[src/rtl/blake_pkg.sv]
// Shared constants for the BLAKE round sequencer: SIGMA permutation table,
// round count and sequencer state encoding.
package blake_pkg;

  localparam int unsigned BLAKE512_ROUNDS = 16;

  localparam logic [1:0] S_IDLE = 2'd0;
  localparam logic [1:0] S_RUN  = 2'd1;
  localparam logic [1:0] S_FIN  = 2'd2;

  typedef enum logic [1:0] {
    ST_IDLE = S_IDLE,
    ST_RUN  = S_RUN,
    ST_FIN  = S_FIN
  } seq_state_e;

  // Each row packs sigma[r][0..15] as 4-bit nibbles, sigma[r][i] at bits [4i+3:4i].
  localparam logic [63:0] SIGMA [10] = '{
    64'hFEDC_BA98_7654_3210,
    64'h357B_20C1_6DF9_84AE,
    64'h4917_63EA_DF25_0C8B,
    64'h8F04_A562_EBCD_1397,
    64'hD386_CB1E_FA42_7509,
    64'h91EF_57D4_38B0_A6C2,
    64'hB829_3670_A4DE_F15C,
    64'hA268_4F05_931C_E7BD,
    64'h5A41_7D2C_803B_9EF6,
    64'h0DC3_E9BF_5167_482A
  };

  // Rows 10..15 cannot occur; they fall back to row 0 so the decode stays total.
  function automatic logic [63:0] sigma_row_get(input logic [3:0] row);
    logic [63:0] val;
    val = SIGMA[0];
    if (row < 4'd10) val = SIGMA[row];
    return val;
  endfunction

endpackage

[src/rtl/blake_sigma_decode.sv]
// Combinational map from (sigma_row, step) to the eight message-word indices
// used by the four G functions active in that half-round.
module blake_sigma_decode
  import blake_pkg::*;
(
  input  logic [3:0]  i_sigma_row,
  input  logic        i_step,
  output logic [31:0] o_msg_idx
);

  logic [63:0] w_row;
  logic [31:0] w_half;

  // Pick the column or diagonal half of the row, then place sigma[2j] in the
  // upper nibble and sigma[2j+1] in the lower nibble of each G byte.
  always_comb begin
    w_row     = sigma_row_get(i_sigma_row);
    w_half    = i_step ? w_row[63:32] : w_row[31:0];
    o_msg_idx = '0;
    for (int k = 0; k < 4; k++) begin
      o_msg_idx[8*k+4 +: 4] = w_half[8*k +: 4];
      o_msg_idx[8*k +: 4]   = w_half[8*k+4 +: 4];
    end
  end

endmodule

[src/rtl/blake_round_sequencer.sv]
// BLAKE round sequencer: responds to the core controller's init_round /
// round_ing handshake, walks round/step/sigma_row and reports count_done and
// a finalisation pulse. Optional protocol checker enabled by the macro
// BLAKE_SEQ_PROTO_CHK_EN (adds o_proto_err).
module blake_round_sequencer
  import blake_pkg::*;
#(
  parameter int unsigned NROUNDS = BLAKE512_ROUNDS,
  parameter int unsigned RIDX_W  = 4
) (
  input  logic              i_clk,
  input  logic              i_rst,
  input  logic              i_init_round,
  input  logic              i_round_ing,
  output logic              o_count_done,
  output logic [RIDX_W-1:0] o_round_idx,
  output logic              o_step,
  output logic [3:0]        o_sigma_row,
  output logic [31:0]       o_msg_idx,
  output logic              o_fin_pulse
`ifdef BLAKE_SEQ_PROTO_CHK_EN
  ,
  output logic              o_proto_err
`endif
);

  seq_state_e        r_state;
  logic [RIDX_W-1:0] r_round_idx;
  logic              r_step;
  logic [3:0]        r_sigma_row;
  logic              r_fin_pulse;
  logic              w_count_done;

  // Last step of the last round, while the controller is actively rounding.
  always_comb begin
    w_count_done = (r_state == ST_RUN) && i_round_ing &&
                   (r_round_idx == RIDX_W'(NROUNDS - 1)) && r_step;
  end

  // Sequencer FSM with round/step/sigma counters; init_round restarts from any state.
  always_ff @(posedge i_clk or posedge i_rst) begin
    if (i_rst) begin
      r_state     <= ST_IDLE;
      r_round_idx <= '0;
      r_step      <= 1'b0;
      r_sigma_row <= 4'd0;
      r_fin_pulse <= 1'b0;
    end else begin
      r_fin_pulse <= 1'b0;
      if (i_init_round) begin
        r_state     <= ST_RUN;
        r_round_idx <= '0;
        r_step      <= 1'b0;
        r_sigma_row <= 4'd0;
      end else begin
        case (r_state)
          ST_IDLE: begin
            r_state <= ST_IDLE;
          end
          ST_RUN: begin
            if (i_round_ing) begin
              if (w_count_done) begin
                // Counters stay parked at the terminal value until next init_round.
                r_state     <= ST_FIN;
                r_fin_pulse <= 1'b1;
              end else begin
                r_step <= ~r_step;
                if (r_step) begin
                  r_round_idx <= r_round_idx + RIDX_W'(1);
                  r_sigma_row <= (r_sigma_row == 4'd9) ? 4'd0 : r_sigma_row + 4'd1;
                end
              end
            end
          end
          ST_FIN: begin
            r_state <= ST_IDLE;
          end
          default: begin
            r_state <= ST_IDLE;
          end
        endcase
      end
    end
  end

`ifdef BLAKE_SEQ_PROTO_CHK_EN
  logic r_proto_err;

  // Sticky flag for handshake violations; only reset clears it.
  always_ff @(posedge i_clk or posedge i_rst) begin
    if (i_rst) begin
      r_proto_err <= 1'b0;
    end else if ((r_state == ST_IDLE && i_round_ing && !i_init_round) ||
                 (r_state == ST_RUN && i_init_round) ||
                 (r_state == ST_FIN && i_round_ing)) begin
      r_proto_err <= 1'b1;
    end
  end

  assign o_proto_err = r_proto_err;
`endif

  blake_sigma_decode u_sigma_decode (
    .i_sigma_row (r_sigma_row),
    .i_step      (r_step),
    .o_msg_idx   (o_msg_idx)
  );

  assign o_count_done = w_count_done;
  assign o_round_idx  = r_round_idx;
  assign o_step       = r_step;
  assign o_sigma_row  = r_sigma_row;
  assign o_fin_pulse  = r_fin_pulse;

endmodule

[config.mk]
export PLATFORM = asap7
export DESIGN_NAME = blake_round_sequencer
export DESIGN_NICKNAME = d
export VERILOG_FILES = /design/src/rtl/blake_pkg.sv /design/src/rtl/blake_sigma_decode.sv /design/src/rtl/blake_round_sequencer.sv
export SDC_FILE = /design/constraint.sdc
export NUM_CORES = 1
export LEC_CHECK = 0
export ABC_AREA = 1
export BUFFER_PORTS_ARGS = -buffer_cell BUFx3_ASAP7_75t_R
export CAP_MARGIN = 30
export CORE_MARGIN = 0.75
export CORE_UTILIZATION = 30
export CORNER = BC
export CTS_BUF_LIST = BUFx2_ASAP7_75t_R BUFx4_ASAP7_75t_R BUFx8_ASAP7_75t_R
export DETAILED_ROUTE_END_ITERATION = 8
export GPL_ROUTABILITY_DRIVEN = 0
export SLEW_MARGIN = 10
export SYNTH_ARGS = -nofsm -noshare
export SYNTH_HDL_FRONTEND = slang
export SYNTH_HIERARCHICAL = 1
export SYNTH_MINIMUM_KEEP_SIZE = 0
export SYNTH_SLANG_ARGS = --single-unit
[constraint.sdc]
# times in ps, capacitances in fF
create_clock -name i_clk -period 260 [get_ports i_clk]
set_input_delay 52 -clock i_clk [delete_from_list [all_inputs] [get_ports i_clk]]
set_output_delay 52 -clock i_clk [all_outputs]
set_load 2 [all_outputs]
==> impl_metrics.json, run 1 <==
{
  "r2r-end": "o_round_idx[2]$_DFFE_PP0P_",
  "outcome": "complete, no violations",
  "layout.cells.non_filler": 427,
  "dpl.cell_count": 407,
  "viasPerCell": 5.97,
  "yosys-top-cells-area": "DFFASRHQNx1 14%, NAND2x1 13%, OAI21x1 12%",
  "die_h_um": 11.7,
  "ys_types": 35,
  "ys_ff_latch": 12,
  "io_buffers": 46,
  "power_density_mw_per_mm2": 12000,
  "ys_seq_area_frac": 0.145,
  "area_growth_pct": 28.5,
  "path_clk_slew_ps": 16,
  "finalSetupViolations": 0,
  "fin_crit_ps": 259,
  "io-pin-count": 47,
  "place_ws_ps": 11.1,
  "hold_viol_final": 0,
  "p_int_mw": 0.244,
  "wl_m4_um": 68,
  "netlist_instances": 279,
  "drt_iter0_markers": 42,
  "clk_latency_ps": 30,
  "worst-r2r-cell-count": 7,
  "cts_tree": "done",
  "setup_ws_ps": 0.502,
  "cts_buffers": 3,
  "wl_m3_um": 358,
  "grt_first_pass_wirelength_um": 1150,
  "ir_worst_vdd_mv": 3.43,
  "syn-cell-area_um2": 31.5,
  "synth_top_cell_area_share": 0.145,
  "top_layer": "M5",
  "yosysMostFrequentCell": "NAND2x1",
  "crit_type": "flip-flop to output pin",
  "fp-row-count": 37,
  "slew_violations": 0,
  "drtAntennaViolNets": 0,
  "worstMarginPinSlew_ps": 74.0,
  "skew_ps": 1.74,
  "leakage_nw": 27.2,
  "grt-ovfl-total": 0,
  "fp.dieW_um": 11.7,
  "via_count": 2549,
  "drt_wl_total_um": 712,
  "grt_usage": 0.0640,
  "die_area_um2": 138,
  "slew_headroom": 0.769,
  "p_clk_frac": 0.077,
  "core_um2": 102,
  "drive_above_1_share": 0.419,
  "critPathMaxFanout": 6,
  "worstPathRequired_ps": 208,
  "cts-root-buf": "BUFx2",
  "worst_setup_path_end_kind": "output pin",
  "grt_pass1_vias": 2362,
  "p_sw_mw": 0.242,
  "rsz0062_at_grt": "true",
  "clk_path_buf_depth": 2,
  "h-tree-depth": 1,
  "postSynthAreaPerCell_um2": 0.113,
  "nNetsFinal": 359,
  "hold_path_class": "primary input to async pin",
  "ff2ff_setup_slack_ps": 90,
  "synthTopCellsByCount": "45 x NAND2x1, 39 x NOR2x1, 32 x OAI21x1",
  "initial_core_util": 0.309,
  "first_pass_iters": 2,
  "crit_arrival_ps": 208,
  "start_kind": "flip-flop",
  "cp-startpoint": "o_sigma_row[1]$_DFFE_PP0P_",
  "hpwl_um": 580,
  "wire_per_inst_um": 1.67,
  "ys_warn_count": 33,
  "share_seq_of_total_power": 0.115,
  "rr_startpoint": "o_step$_DFFE_PP0P_",
  "yosysTopAreaCell": "DFFASRHQNx1",
  "max_freq_mhz": 3850,
  "grt_max_degree": 27,
  "synthArstFlopShare": 1.00,
  "pwr-share-comb": 0.808,
  "clkSinkCount": 12,
  "drc_errors": 0,
  "synth_ff_type": "DFFASRHQNx1",
  "max_cap_viol_count": 0,
  "fin_crit_sh": 0.998,
  "sw_frac_of_total": 0.498,
  "diodes": 0,
  "wl_m2_um": 267
}
cells by family after synthesis:
logic type,count (synthesis),share of synthesized area
XOR/XNOR,3,0.0153
buffers and inverters,48,0.113
other,1,0.00139
flip-flops,12,0.145
AO/OA/AOI/OAI,80,0.295
adder cells (fa/ha/maj),1,0.00417
AND/OR/NAND/NOR,134,0.427
critical path: stages (launching register included):
cell         delay (ps)
DFFASRHQNx1          47
INVx2                17
BUFx6f               18
XNOR2x2              34
NOR2x2               13
NOR2x1               13
NOR2x2               11
NOR2x2                7
BUFx3                15
power by group through the flow:
stage | Clock, mW | Combinational [mW] | Sequential (mW)
CTS | 0.0384 | 0.381 | 0.0558
finish | 0.0375 | 0.392 | 0.0558
global placement | 0 | 0.360 | 0.0572
detailed placement | 0 | 0.362 | 0.0573
floorplan | 0 | 0.271 | 0.0577
global route | 0.0412 | 0.409 | 0.0559
state kept, by name (all words and copies together), names as in the netlist:
register and cells:
o_round_idx 4, o_sigma_row 4, r_state 2, o_fin_pulse 1, o_step 1
area by class of cell:
cell class | count | area, µm²
Fill cell | 529 | 61.5
Clock buffer | 3 | 0.219
Inverter | 33 | 1.82
Tap cell | 74 | 2.16
Tie cell | 12 | 0.525
Sequential cell | 12 | 4.55
Multi-Input combinational cell | 218 | 23.8
Timing Repair Buffer | 75 | 7.32
how the worst max path moves through the flow:
stage | to | slack (ps) | cells after the start
floorplan | o_msg_idx[27] | 22 | 8
global placement | o_msg_idx[17] | 14 | 9
detailed placement | o_msg_idx[17] | 11 | 9
CTS | o_msg_idx[27] | 0.8 | 8
global route | o_msg_idx[27] | -6 | 8
finish | o_msg_idx[27] | 0.5 | 8
placed cells by master (no fill, tap or decap), drive strengths merged:
| cell | Yosys | final |
|---|---|---|
| OA21 | 6 | 6 |
| NOR3 | 3 | 3 |
| XOR2 | 2 | 2 |
| AND2 | 13 | 13 |
| OR3 | 1 | 1 |
| DFFASRHQN | 12 | 12 |
| INV | 33 | 33 |
| AND3 | 8 | 8 |
| OAI21 | 32 | 32 |
| AO21 | 12 | 12 |
| TIEHI | 1 | 12 |
| BUF | 15 | 78 |
| OR4 | 1 | 1 |
| NAND2 | 58 | 58 |
| AOI211 | 3 | 3 |
| NOR2 | 46 | 46 |
| NAND3 | 2 | 2 |
| OR2 | 2 | 2 |
| AO31 | 1 | 1 |
| AOI22 | 1 | 1 |
| OAI22 | 2 | 2 |
| MAJ | 1 | 1 |
| AOI21 | 23 | 23 |
| XNOR2 | 1 | 1 |
timing repair:
action / 4_1_cts / 5_1_grt
cloned: 0 / 1
pin swaps: 3 / 11
hold buffers: 0 / 0
setup endpoints to repair: 30 / 28
gates resized for setup: 11 / 12
setup buffers: 10 / 6
layer usage:
metal / vias to the layer above / global-route usage
M1: 1028 / -
M2: 1337 / 0.151
M3: 155 / 0.132
M4: 29 / 0.0135
M5: 0 / 0.0130
M6: 0 / 0
M7: - / 0
metrics by stage:
step	setup TNS (ps)	total power [mW]	util	cell area, µm²	hold WS [ps]
final	0	0.486	0.397	40.4	35.3
after global routing	-47.3	0.506	0.397	40.4	34.2
after CTS	0	0.475	0.386	39.3	35.6
after detailed placement	0	0.419	0.370	37.8	55.2
after global placement	0	0.418	0.368	37.6	53.7
after floorplan	0	0.328	-	31.9	52.6
Power figures use the tool's default switching activity.
==> inputs of run 2 (changes only) <==
- RECOVER_POWER: default -> 100
==> run 2 against run 1 <==
Core utilization down 0.33 points. Clock-buffer cell count unchanged. Sequential power fell by 0.9%. Die area unchanged. Setup slack got worse by 0.15 ps. Non-clock buffer count unchanged. Global-route usage did not move. Sequential share of layout area rose by 0.094 points. Clock power about the same. Critical path depth stayed put. Design area fell by 0.83%. Critical path type unchanged.
==> impl_metrics.json, run 2 (synthesized netlist as in run 1, its figures left out) <==
{
  "power_density_mw_per_mm2": 12100,
  "crit_top_cell": "NOR2x2",
  "drt_wl_total_um": 712,
  "placed_area_um2": 37.8,
  "worstMarginPinSlew_ps": 73.3,
  "clk_path_buf_depth": 2,
  "max_cap_viol_count": 0,
  "io-pin-count": 47,
  "cts_buffers": 3,
  "slew_headroom": 0.771,
  "wire_per_inst_um": 1.67,
  "drt_iter0_markers": 56,
  "clkSinkCount": 12,
  "outcome": "complete, no violations",
  "nNetsFinal": 359,
  "fin_crit_ps": 260,
  "crit_chain": "INVx2 -> BUFx6f -> XNOR2x2 -> NOR2x2 -> NOR2x1 -> NOR2x2 -> NOR2x2 -> BUFx3",
  "grt_max_degree": 27,
  "setup_ws_ps": 0.355,
  "grt_pass1_vias": 2362,
  "die_area_um2": 138,
  "fin_crit_sh": 0.999,
  "dpl.cell_count": 407,
  "max_freq_mhz": 3850,
  "hold_ws_ps": 36.1,
  "clk_latency_ps": 30,
  "hold_viol_final": 0,
  "rsz0062_at_grt": "true",
  "worst_path_largest_cell_delay_ps": 47,
  "critPathMaxFanout": 6,
  "worstPathRequired_ps": 208,
  "fillers": 536,
  "path_buf_inv": 3,
  "grt_first_pass_wirelength_um": 1150,
  "worst_setup_path_end_kind": "output pin",
  "layout_common_cells": "60 x BUFx3, 42 x NAND2x1, 35 x NOR2x1",
  "viasPerCell": 5.97,
  "rr_startpoint": "o_round_idx[0]$_DFFE_PP0P_",
  "final_area_um2": 40.1,
  "tns_ps": 0,
  "skew_ps": 1.84,
  "final_common_cell": "BUFx3",
  "r2r-end": "o_sigma_row[1]$_DFFE_PP0P_",
  "initial_core_util": 0.309,
  "crit_arrival_ps": 208,
  "fp.dieW_um": 11.7,
  "first_pass_iters": 3,
  "crit_type": "flip-flop to output pin",
  "die_h_um": 11.7,
  "h-tree-depth": 1,
  "ff2ff_setup_slack_ps": 69,
  "drc_errors": 0,
  "fp-row-count": 37,
  "worst-r2r-cell-count": 5,
  "layout.cells.non_filler": 427,
  "grt_usage": 0.0640,
  "cts_tree": "done",
  "slowest_stage": "DFFASRHQNx1",
  "grt-ovfl-total": 0,
  "hpwl_um": 580,
  "drive_above_1_share": 0.411,
  "via_count": 2549,
  "leakage_nw": 26.8,
  "total_power_mw": 0.483,
  "cts-root-buf": "BUFx2",
  "ir_worst_vdd_mv": 3.43,
  "diodes": 0,
  "cpLargestDelayFamily": "buffers and inverters",
  "cp-startpoint": "o_sigma_row[1]$_DFFE_PP0P_",
  "hold_path_class": "primary input to async pin",
  "area_growth_pct": 27.4,
  "start_kind": "flip-flop",
  "io_buffers": 46,
  "core_um2": 102,
  "place_ws_ps": 11.1,
  "fin_util": 0.393,
  "slew_violations": 0,
  "finalSetupViolations": 0,
  "drtAntennaViolNets": 0,
  "path_clk_slew_ps": 16,
  "cts_hold_buffers": 0
}
-- run 2: cell types whose count changed in the layout (fill, tap and decap cells not counted) --
cell | previous run | this run
BUFx2 | 3 | 9
BUFx3 | 65 | 60
BUFx10 | 2 | 1
INVx1 | 19 | 20
INVx2 | 8 | 7
NAND2x1 | 41 | 42
NAND2x2 | 17 | 16
NOR2x1 | 34 | 35
NOR2x2 | 12 | 11
-- run 2: power by group --
group	leakage (nW)	total [mW]	internal, mW	switching [mW]
sequential	1.28	0.0553	0.0513	0.00399
clock	0.130	0.0375	0.0156	0.0219
combinational	25.4	0.390	0.175	0.215
total	26.8	0.483	0.242	0.241
-- run 2: worst max-delay path by stage --
stage	end	slack (ps)	cells after the start
floorplan	o_msg_idx[27]	22	8
global placement	o_msg_idx[17]	14	9
detailed placement	o_msg_idx[17]	11	9
CTS	o_msg_idx[27]	0.8	8
global route	o_msg_idx[27]	-6	8
finish	o_msg_idx[27]	0.4	8
-- run 2: cell type report --
cell class                      count  area [µm²]  share of cell area
Clock buffer                        3       0.219             0.00545
Timing Repair Buffer               75        7.12               0.177
Tap cell                           74        2.16              0.0538
Multi-Input combinational cell    218        23.7               0.592
Sequential cell                    12        4.55               0.113
Inverter                           33        1.81              0.0451
Tie cell                           12       0.525              0.0131
-- run 2: worst register-to-register path: cells and delay by family (launching register included) --
family	cells	stage delay, ps
buffers and inverters	1	36
AOI/OAI and AO/OA	2	42
and+or+nand+nor	2	50
DFF	1	51
-- run 2: routing by layer --
layer	vias to the layer above	routed length (µm)	track usage
M7	-	0	0
M2	1358	274	0.151
M5	0	19	0.0130
M4	29	60	0.0135
M6	0	0	0
M3	134	358	0.132
M1	1028	-	-
-- run 2: repair_timing --
action,4_1_cts,5_1_grt
pin swaps,3,11
setup buffers,10,6
gates resized for setup,11,12
cloned,0,1
setup endpoints to repair,30,28
==> inputs of run 3 (changes only) <==
- ABC_AREA: 1 -> 0
==> run 3 against run 2 <==
Wire length rose by 12%. Clock power rose by 49%. Core utilization rose by 2.0 points. Total power fell by 46%. Synthesized cell count fell by 9.3%. Hold slack got worse by 5.0 ps. Setup slack improved by 1.6 ps. Global-route usage rose by 0.76 points. Cell count fell by 8.2%.
==> impl_metrics.json, run 3 <==
{
  "die_area_um2": 127,
  "final_common_cell": "BUFx3",
  "initial_core_util": 0.310,
  "via_count": 2874,
  "start_kind": "flip-flop",
  "share_seq_of_total_power": 0.174,
  "postSynthAreaPerCell_um2": 0.113,
  "p_clk_frac": 0.215,
  "die_h_um": 11.2,
  "core_um2": 91.9,
  "io-pin-count": 47,
  "placed_area_um2": 33.7,
  "rsz0062_at_grt": "true",
  "rr_startpoint": "o_step$_DFFE_PP0P_",
  "ff2ff_setup_slack_ps": 68,
  "netlist_instances": 253,
  "wire_per_inst_um": 2.04,
  "hold_start": "i_init_round",
  "dpl.cell_count": 364,
  "ys_warn_count": 33,
  "ys_ff_latch": 12,
  "hold_depth": 2,
  "worst-r2r-cell-count": 6,
  "synthTopCellsByCount": "34 x AO21x1, 26 x OA21x2, 20 x INVx1",
  "grt-ovfl-total": 0,
  "max_cap_viol_count": 0,
  "sw_frac_of_total": 0.387,
  "setup_ws_ps": 1.94,
  "skew_ps": 1.75,
  "clkSinkCount": 12,
  "syn-cell-area_um2": 28.5,
  "synth_top_cell_area_share": 0.160,
  "drtAntennaViolNets": 0,
  "pwr-share-comb": 0.611,
  "path_buf_inv": 4,
  "cts_tree": "done",
  "clk_latency_ps": 30,
  "nNetsFinal": 327,
  "critPathMaxFanout": 17,
  "crit_chain": "INVx2 -> BUFx12f -> CKINVDCx8 -> AO21x1 -> OA211x2 -> AO221x1 -> BUFx3",
  "drt_iter0_markers": 123,
  "layout.cells.non_filler": 392,
  "fp.dieW_um": 11.2,
  "yosysMostFrequentCell": "AO21x1",
  "grt_first_pass_wirelength_um": 1180,
  "fin_crit_ps": 258,
  "grt_pass1_vias": 2349,
  "io_buffers": 46,
  "yosysTopAreaCell": "DFFASRHQNx1",
  "place_ws_ps": 12.2,
  "fin_crit_sh": 0.993,
  "yosys-top-cells-area": "DFFASRHQNx1 16%, AO21x1 10%, OA21x2 9.3%",
  "holdPathEnd": "o_round_idx[3]$_DFFE_PP0P_",
  "grt_max_degree": 37,
  "fp-row-count": 35,
  "drt_wl_total_um": 799,
  "max_freq_mhz": 3880,
  "slew_headroom": 0.761,
  "crit_arrival_ps": 206,
  "leakage_nw": 30.0,
  "hpwl_um": 507,
  "ir_worst_vdd_mv": 1.86,
  "drive_above_1_share": 0.534,
  "synth_ff_type": "DFFASRHQNx1",
  "grt_usage": 0.0716,
  "first_pass_iters": 4,
  "ys_types": 40,
  "clk_path_buf_depth": 2,
  "cts-root-buf": "BUFx2",
  "area_growth_pct": 33.0,
  "ys_seq_area_frac": 0.160,
  "worst_path_largest_cell_delay_ps": 46,
  "final_area_um2": 37.9,
  "outcome": "complete, no violations",
  "p_sw_mw": 0.100,
  "hold_ws_ps": 31.2,
  "cts_buffers": 3,
  "cpLargestDelayFamily": "compound AO/OA/AOI/OAI gates",
  "power_density_mw_per_mm2": 6840,
  "hold_path_class": "primary input to flip-flop",
  "hold_viol_final": 0,
  "worst_setup_path_end_kind": "output pin",
  "finalSetupViolations": 0,
  "total_power_mw": 0.260,
  "drc_errors": 0,
  "worstMarginPinSlew_ps": 76.6,
  "viasPerCell": 7.33,
  "slowest_stage": "DFFASRHQNx1",
  "slew_violations": 0,
  "path_clk_slew_ps": 16,
  "diodes": 0,
  "layout_common_cells": "61 x BUFx3, 34 x AO21x1, 26 x OA21x2",
  "crit_type": "flip-flop to output pin",
  "h-tree-depth": 1,
  "p_int_mw": 0.159,
  "synthArstFlopShare": 1.00,
  "worstPathRequired_ps": 208,
  "r2r-end": "o_sigma_row[0]$_DFFE_PP0P_"
}
==> run 3: cell count changes after synthesis, moves of 13 or more <==
cell,before,now
OAI21x1,32,4
NAND2x2,13,0
NAND2x1,45,17
NOR2x1,39,11
OA21x2,6,26
AOI21x1,23,10
AO21x1,12,34
==> run 3: kinds of logic after synthesis <==
group | share of synthesized area
AND/OR/NAND/NOR | 0.229
flip-flops | 0.160
other | 0.00153
AO/OA/AOI/OAI | 0.447
buffers and inverters | 0.140
XOR/XNOR | 0.0225
==> run 3: what timing repair did <==
item	4_1_cts	5_1_grt
cloned	3	2
pin swaps	1	5
setup buffers	5	14
hold buffers	0	0
resized for setup	18	16
endpoints found under the setup margin	30	18
==> run 3: layer usage <==
layer | vias to the layer above | GRT usage | wire, µm
M3 | 256 | 0.139 | 385
M7 | - | 0 | 0
M5 | 0 | 0.0111 | 15
M1 | 1043 | - | -
M4 | 28 | 0.0181 | 114
M2 | 1547 | 0.179 | 284
M6 | 0 | 0 | 0
==> run 3: worst register-to-register path, stage by stage, from the launching register on <==
cell and delay (ps):
DFFASRHQNx1 47, INVx2 17, BUFx3 16, BUFx3 13, AND5x2 43, XNOR2x2 30, AND2x2 14
==> run 3: worst max path at each step <==
stage	startpoint	endpoint	slack, ps	cells after the start
3_5_place_dp	o_sigma_row[0]$_DFFE_PP0P_	o_msg_idx[1]	12	7
2_1_floorplan	o_sigma_row[0]$_DFFE_PP0P_	o_msg_idx[24]	32	6
3_3_place_gp	o_sigma_row[0]$_DFFE_PP0P_	o_msg_idx[1]	14	7
4_1_cts	o_sigma_row[0]$_DFFE_PP0P_	o_msg_idx[7]	-0.4	7
5_1_grt	o_sigma_row[0]$_DFFE_PP0P_	o_msg_idx[7]	-7	7
6_report	o_sigma_row[0]$_DFFE_PP0P_	o_msg_idx[7]	2	7
==> run 3: final cells by class <==
| type | count | area, µm² |
|---|---|---|
| timing repair buffer | 82 | 8.34 |
| tap | 70 | 2.04 |
| tie | 12 | 0.525 |
| multi-input combinational | 189 | 20.6 |
| clock buffer | 4 | 0.394 |
| inverter | 23 | 1.44 |
| fill | 479 | 53.9 |
| sequential | 12 | 4.55 |
==> run 3: metrics by stage <==
step	TNS, ps	util
2_1_floorplan	0	-
3_5_place_dp	0	0.366
6_report	0	0.413
3_3_place_gp	0	0.366
4_1_cts	-0.359	0.388
5_1_grt	-27.3	0.413
==> run 3: power by group through the flow <==
stage | registers, mW | clock network [mW] | logic (mW)
2_1_floorplan | 0.0464 | 0 | 0.104
3_3_place_gp | 0.0464 | 0 | 0.135
3_5_place_dp | 0.0465 | 0 | 0.135
4_1_cts | 0.0450 | 0.0571 | 0.145
5_1_grt | 0.0451 | 0.0588 | 0.164
6_report | 0.0451 | 0.0559 | 0.159
